===== config.mk =====
export PLATFORM = ihp-sg13g2
export DESIGN_NAME = imem_fetch_ctrl_flat
export DESIGN_NICKNAME = d
export VERILOG_FILES = /design/src/rtl/imem_fetch_ctrl_if.sv /design/src/rtl/imem_fetch_ctrl.sv /design/src/flat_wrapper.sv
export SDC_FILE = /design/constraint.sdc
export NUM_CORES = 1
export LEC_CHECK = 0
export BUFFER_PORTS_ARGS = -buffer_cell sg13g2_buf_2
export CORE_MARGIN = 18
export CORE_UTILIZATION = 30
export CTS_BUF_LIST = sg13g2_buf_8
export CTS_CLUSTER_SIZE = 6
export DETAILED_ROUTE_END_ITERATION = 10
export SLEW_MARGIN = 10
export SYNTH_ARGS = -nofsm -noshare
export SYNTH_HDL_FRONTEND = slang
export SYNTH_SLANG_ARGS = --single-unit

===== constraint.sdc =====
create_clock -name Clk -period 1.16 [get_ports Clk]
set_input_delay 0 -clock Clk [delete_from_list [all_inputs] [get_ports Clk]]
set_output_delay 0 -clock Clk [all_outputs]
set_load 0.05 [all_outputs]

===== src/rtl/imem_fetch_ctrl_if.sv =====
// ----------------------------------------------------------------------------
// imem_fetch_ctrl_if
// Bundles the fetch controller's memory, decode-handshake, redirect and run
// signals.
//   master : fetch controller side (drives Address, Inst_out, Pc_out,
//            Inst_valid, Halted)
//   slave  : environment side (memory, decode, execute, run control)
// Parameters: ADDR_W (address width), DATA_W (instruction width).
// ----------------------------------------------------------------------------
interface imem_fetch_ctrl_if #(
    parameter int ADDR_W = 8,
    parameter int DATA_W = 8
);
    logic              Run;
    logic [ADDR_W-1:0] Address;
    logic [DATA_W-1:0] Instruction;
    logic [DATA_W-1:0] Inst_out;
    logic [ADDR_W-1:0] Pc_out;
    logic              Inst_valid;
    logic              Inst_ready;
    logic              Jump_en;
    logic [ADDR_W-1:0] Jump_target;
    logic              Halted;

    modport master (
        input  Run, Instruction, Inst_ready, Jump_en, Jump_target,
        output Address, Inst_out, Pc_out, Inst_valid, Halted
    );

    modport slave (
        output Run, Instruction, Inst_ready, Jump_en, Jump_target,
        input  Address, Inst_out, Pc_out, Inst_valid, Halted
    );
endinterface


===== src/rtl/imem_fetch_ctrl.sv =====
// ----------------------------------------------------------------------------
// imem_fetch_ctrl
// Fetch sequencer for an instruction memory with combinational read. Owns the
// program counter (driven straight out as Address), captures the returned
// Instruction into a one-entry slot and offers it to decode over a
// valid/ready handshake. Execute can redirect with Jump_en/Jump_target; Run
// starts and stops fetching.
// Ports:
//   Clk    : rising-edge clock
//   Reset  : asynchronous active-low reset
//   bus    : imem_fetch_ctrl_if.master (Run, Address, Instruction, Inst_out,
//            Pc_out, Inst_valid, Inst_ready, Jump_en, Jump_target, Halted)
// Optional feature macro: HALT_DETECT_EN -- when defined, capturing
//   HALT_OPCODE parks the sequencer in a HALT state until a jump or reset.
//   When undefined, HALT_OPCODE is an ordinary instruction and Halted is 0.
// ----------------------------------------------------------------------------
module imem_fetch_ctrl #(
    parameter int                ADDR_W      = 8,
    parameter int                DATA_W      = 8,
    parameter logic [ADDR_W-1:0] RESET_PC    = 8'h00,
    parameter logic [ADDR_W-1:0] LAST_ADDR   = 8'hFF
`ifdef HALT_DETECT_EN
    ,
    parameter logic [DATA_W-1:0] HALT_OPCODE = 8'hFF
`endif
) (
    input  logic               Clk,
    input  logic               Reset,
    imem_fetch_ctrl_if.master  bus
);

    typedef enum logic [1:0] {
        ST_IDLE  = 2'd0,
        ST_FETCH = 2'd1
`ifdef HALT_DETECT_EN
        ,
        ST_HALT  = 2'd2
`endif
    } state_t;

    state_t            state_q, state_d;
    logic [ADDR_W-1:0] pc_q, pc_d;
    logic [DATA_W-1:0] inst_q, inst_d;
    logic [ADDR_W-1:0] pc_out_q, pc_out_d;
    logic              valid_q, valid_d;
    logic              slot_free;
`ifdef HALT_DETECT_EN
    logic              halted_q, halted_d;
`endif

    // The slot may be refilled on an edge where its current content leaves.
    assign slot_free = !valid_q || bus.Inst_ready;

    always_comb begin
        state_d  = state_q;
        pc_d     = pc_q;
        inst_d   = inst_q;
        pc_out_d = pc_out_q;
        valid_d  = valid_q;

        // Handshake drain; a capture below overrides this with 1.
        if (valid_q && bus.Inst_ready) begin
            valid_d = 1'b0;
        end

        if (bus.Jump_en) begin
            // Redirect flushes the slot; a transfer completing on the same
            // edge was already counted by the drain above.
            pc_d    = bus.Jump_target;
            valid_d = 1'b0;
            case (state_q)
                ST_IDLE:  state_d = ST_IDLE;
                ST_FETCH: state_d = bus.Run ? ST_FETCH : ST_IDLE;
`ifdef HALT_DETECT_EN
                ST_HALT:  state_d = bus.Run ? ST_FETCH : ST_IDLE;
`endif
                default:  state_d = ST_IDLE;
            endcase
        end else begin
            case (state_q)
                ST_IDLE: begin
                    if (bus.Run) begin
                        state_d = ST_FETCH;
                    end
                end
                ST_FETCH: begin
                    if (!bus.Run) begin
                        // Stop capturing; leave once the slot has drained.
                        if (slot_free) begin
                            state_d = ST_IDLE;
                        end
                    end else if (slot_free) begin
                        inst_d   = bus.Instruction;
                        pc_out_d = pc_q;
                        valid_d  = 1'b1;
                        pc_d     = (pc_q == LAST_ADDR) ? '0 : pc_q + ADDR_W'(1);
`ifdef HALT_DETECT_EN
                        // The halt word itself is delivered; PC stays on it.
                        if (bus.Instruction == HALT_OPCODE) begin
                            pc_d    = pc_q;
                            state_d = ST_HALT;
                        end
`endif
                    end
                end
                default: begin
                    // HALT (when present): only the drain above applies.
                end
            endcase
        end
`ifdef HALT_DETECT_EN
        halted_d = (state_d == ST_HALT);
`endif
    end

    always_ff @(posedge Clk or negedge Reset) begin
        if (!Reset) begin
            state_q  <= ST_IDLE;
            pc_q     <= RESET_PC;
            inst_q   <= '0;
            pc_out_q <= '0;
            valid_q  <= 1'b0;
`ifdef HALT_DETECT_EN
            halted_q <= 1'b0;
`endif
        end else begin
            state_q  <= state_d;
            pc_q     <= pc_d;
            inst_q   <= inst_d;
            pc_out_q <= pc_out_d;
            valid_q  <= valid_d;
`ifdef HALT_DETECT_EN
            halted_q <= halted_d;
`endif
        end
    end

    assign bus.Address    = pc_q;
    assign bus.Inst_out   = inst_q;
    assign bus.Pc_out     = pc_out_q;
    assign bus.Inst_valid = valid_q;
`ifdef HALT_DETECT_EN
    assign bus.Halted     = halted_q;
`else
    assign bus.Halted     = 1'b0;
`endif

endmodule


===== src/flat_wrapper.sv =====
// flat-port wrapper written by rule: the top's interface ports become plain ports
module imem_fetch_ctrl_flat 
#(
    parameter int                ADDR_W      = 8,
    parameter int                DATA_W      = 8,
    parameter logic [ADDR_W-1:0] RESET_PC    = 8'h00,
    parameter logic [ADDR_W-1:0] LAST_ADDR   = 8'hFF

)
  (Clk, Reset, bus_Run, bus_Instruction, bus_Inst_ready, bus_Jump_en, bus_Jump_target, bus_Address, bus_Inst_out, bus_Pc_out, bus_Inst_valid, bus_Halted);
  imem_fetch_ctrl_if #(.ADDR_W(ADDR_W), .DATA_W(DATA_W)) bus_i ();
  input  logic Clk;
  input  logic Reset;
  input wire logic [$bits(bus_i.Run)-1:0] bus_Run;
  input wire logic [$bits(bus_i.Instruction)-1:0] bus_Instruction;
  input wire logic [$bits(bus_i.Inst_ready)-1:0] bus_Inst_ready;
  input wire logic [$bits(bus_i.Jump_en)-1:0] bus_Jump_en;
  input wire logic [$bits(bus_i.Jump_target)-1:0] bus_Jump_target;
  output wire logic [$bits(bus_i.Address)-1:0] bus_Address;
  output wire logic [$bits(bus_i.Inst_out)-1:0] bus_Inst_out;
  output wire logic [$bits(bus_i.Pc_out)-1:0] bus_Pc_out;
  output wire logic [$bits(bus_i.Inst_valid)-1:0] bus_Inst_valid;
  output wire logic [$bits(bus_i.Halted)-1:0] bus_Halted;
  assign bus_i.Run = bus_Run;
  assign bus_i.Instruction = bus_Instruction;
  assign bus_i.Inst_ready = bus_Inst_ready;
  assign bus_i.Jump_en = bus_Jump_en;
  assign bus_i.Jump_target = bus_Jump_target;
  assign bus_Address = bus_i.Address;
  assign bus_Inst_out = bus_i.Inst_out;
  assign bus_Pc_out = bus_i.Pc_out;
  assign bus_Inst_valid = bus_i.Inst_valid;
  assign bus_Halted = bus_i.Halted;
  imem_fetch_ctrl #(.ADDR_W(ADDR_W), .DATA_W(DATA_W), .RESET_PC(RESET_PC), .LAST_ADDR(LAST_ADDR)) u_core (.Clk(Clk), .Reset(Reset), .bus(bus_i));
endmodule

==> results.py <==
metrics = {
    "status": {
        "outcome": "finished, final reports clean",
    },
    "logic_synthesis": {
        "yosysSeqAreaShare_pct": 60.2,
        "synth.largest_area_cell": "sg13g2_dfrbpq_1",
        "postSynthAreaPerCell_sq_um": 22.1,
        "postSynth.topFlopCell": "sg13g2_dfrbpq_1",
        "mappedNetlistArea_sq_um": 2120,
        "yosys.cell_count.top_type": "sg13g2_dfrbpq_1",
        "ranking_of_synthesized_cells_by_area": "sg13g2_dfrbpq_1, sg13g2_mux2_1, sg13g2_mux2_2",
        "synth_fp_nets": 117,
        "synth-seq-cells": 26,
        "synth.yosys.warnings": 1,
        "netlist-cell-type-count": 26,
        "synthCells": 96,
        "post_synth_most_frequent_cells": "sg13g2_dfrbpq_1, sg13g2_nand2_1, sg13g2_mux2_1",
        "synth_top_area_share_pct": 60.2,
    },
    "clock_tree": {
        "clk_path_buf_depth": 2,
        "clkSinkCount": 26,
        "postCtsResizedCells": 0,
        "cts_tree": "done",
        "path_clk_slew_ps": 30,
        "worstSkewPairLatency_ps": 140,
        "cts-hold-fix-buffers": 0,
        "root_buffer": "sg13g2_buf_8",
        "numCtsBuffers": 5,
        "post-cts-setup-buffers": 0,
        "ctsHtreeMaxLevel": 2,
    },
    "setup_path": {
        "crit_end_category": "register",
        "timing.critical_path.cells": "nand3_1 -> nor4_2 -> and4_1 -> o21ai_1",
        "critical_path.reg2reg.endpoint": "u_core.bus.Address[7]",
        "cp.required_ps": 1180,
        "regToRegSetupSlack_ps": 110,
        "cp_num_cells": 4,
        "cp_max_fo": 5,
        "critical-path-slowest-cell": "sg13g2_nor4_2",
        "critPathBufInv": 0,
        "worst-endpoint-arrival_ps": 1080,
        "cp_slowest_stage_delay_ps": 250,
        "ff2ff_path_depth": 4,
        "reg2reg_from": "u_core.bus.Address[1]",
        "type_of_origin_of_the_critical_path": "register",
        "criticalPathCategory": "reg -> reg",
        "timing.critical_path.max_delay_family": "simple AND/OR/NAND/NOR gates",
    },
    "global_route": {
        "via_count_of_the_first_global_routing_pass": 961,
        "grt_first_pass_wirelength_um": 6260,
        "grt-ovfl-total": 0,
        "largest_net_degree_at_the_start_of_global_routing": 9,
        "grt_antenna_before_repair": 0,
        "grt.total_usage_pct": 4.05,
    },
    "sta": {
        "hold_violations": 0,
        "relative_slew_margins_pct": 89.4,
        "final_period_util_pct": 90.9,
        "max_clock_freq_mhz": 948,
        "grt_setup_unrepaired": "false",
        "min_period_ps": 1050,
        "setup_tns_ps": 0,
        "report.final.setup_viol": 0,
        "finalMaxSlewViolations": 0,
        "finClkSkew_ps": 2.58,
        "tightest_slew_ps": 265,
        "pins_over_their_fanout_limit": 0,
    },
    "final_layout": {
        "number_of_antenna_repair_diodes": 0,
        "drive_gt1_share_pct": 39.2,
        "nets": 174,
        "syn2layout_area_growth_pct": 26.3,
        "post-route-cell-area_sq_um": 2670,
    },
    "placed_design": {
        "dpl-instance-area_sq_um": 2550,
        "routabilityCongestion": 0.498,
        "detailed_place_hpwl_um": 3370,
        "port-buffer-count": 45,
    },
    "flow_run": {
        "drv_cap": 0,
    },
    "hold_path": {
        "min_to": "u_core.bus.Address[2]",
        "origin_of_the_worst_min_delay_path": "bus_Jump_target[2]",
        "worstHoldPathCells": 3,
        "min-delay-path-class": "in -> reg",
    },
    "routing": {
        "postRouteWirelength_um": 4050,
        "detailed_routing_iterations_pass_1": 4,
        "post-route-drc-count": 0,
        "routed_wire_length_per_instance_um": 26.5,
        "viasPerCell": 5.62,
        "detail_route.iter0.violations": 34,
        "antenna_violating_nets_remaining": 0,
        "vias": 860,
    },
    "pwr": {
        "total_power_divided_by_cell_area_nw_per_um2": 1020,
        "power.leakage_uw": 0.263,
        "post-layout-total-power_uw": 2720,
        "vdd_drop_max_v": 0.00433,
    },
    "floorplanning": {
        "tapCellCount": 0,
        "die_width_um": 120,
        "ios": 47,
        "placement_rows": 21,
        "core_area_sq_um": 6630,
        "die_y_extent_um": 120,
        "initial_core_util_pct": 31.9,
        "die_area_sq_um": 14400,
    },
}
-- cells in the final DEF, fill, tap and decap left out --
cell type	Yosys	final
sg13g2_nand2_1	11	11
sg13g2_xnor2_1	5	5
sg13g2_nor4_2	1	1
sg13g2_nand3_1	1	1
sg13g2_nor3_1	4	4
sg13g2_buf_2	0	45
sg13g2_o21ai_1	9	9
sg13g2_mux2_2	6	6
sg13g2_buf_8	1	5
sg13g2_nand2b_1	2	2
sg13g2_a22oi_1	1	1
sg13g2_xor2_1	1	1
sg13g2_and2_1	1	1
sg13g2_nand4_1	1	1
sg13g2_tielo	1	1
sg13g2_nor2_1	1	1
sg13g2_nor2b_2	1	1
sg13g2_dfrbpq_1	26	26
sg13g2_and4_1	1	1
sg13g2_nor3_2	1	1
sg13g2_buf_1	3	9
sg13g2_nor4_1	2	2
sg13g2_inv_1	2	4
sg13g2_a21oi_1	2	2
sg13g2_or3_1	1	1
sg13g2_nand2_2	1	1
sg13g2_mux2_1	10	10
-- through the flow --
step	cells	hold slack (ps)	util, %	setup WS [ps]
after CTS	153	14.0	40.3	100
after floorplan	96	97.0	-	48.4
after detailed placement	146	171	38.4	117
after global placement	146	168	38.4	158
after global routing	153	19.2	40.3	3.71
final	153	20.9	40.3	105
-- worst reg2reg max path, delay by kind of cell (launching register included) --
kind	cells	stage delay [ps]
AO/OA/AOI/OAI	1	50
flip-flops	1	230
AND/OR/NAND/NOR	3	660
-- per-layer routing --
metal   routed length, um  share of wire, %  track usage [%]
Metal5                  0                 0                0
Metal4                 52               1.3                0
Metal3               2130                53             7.44
Metal2               1870                46             8.88
-- logic make-up (layout without fill, tap and decap cells) --
kind of cell | Yosys count | after routing | share of synthesized area [%]
buffers and inverters | 6 | 63 | 2.66
XOR/XNOR | 6 | 6 | 4.11
AND/OR/NAND/NOR | 29 | 29 | 13.3
flip-flops | 26 | 26 | 60.2
multiplexers | 16 | 16 | 14.2
other | 1 | 1 | 0.343
AO/OA/AOI/OAI | 12 | 12 | 5.23
-- worst max path at each step --
stage                                startpoint                    end
after floorplan           u_core.bus.Inst_valid   u_core.bus.Pc_out[0]
after global placement    u_core.bus.Address[1]  u_core.bus.Address[7]
after global routing      u_core.bus.Address[1]  u_core.bus.Address[7]
after detailed placement  u_core.bus.Address[1]  u_core.bus.Address[7]
after CTS                 u_core.bus.Address[1]  u_core.bus.Address[7]
final                     u_core.bus.Address[1]  u_core.bus.Address[7]
-- layout make-up --
| type | count | area [sq um] |
|---|---|---|
| Multi-Input combinational cell | 63 | 780 |
| Fill cell | 413 | 3960 |
| Sequential cell | 26 | 1270 |
| Inverter | 2 | 10.9 |
| Clock buffer | 5 | 118 |
| Tie cell | 1 | 7.26 |
| Timing Repair Buffer | 54 | 474 |
| Clock inverter | 2 | 10.9 |
-- flip-flops by register name, summed over array words and instances, names as in the netlist --
signal and count:
u_core.bus.Inst_valid 1, u_core.bus.Inst_out 8, u_core.bus.Pc_out 8, u_core.state_q 1, u_core.bus.Address 8
-- where the power goes --
part / internal, uW / switching [uW]
Clock: 323 / 208
Sequential: 1450 / 71.1
Combinational: 232 / 437
Power figures use the tool's default switching activity.
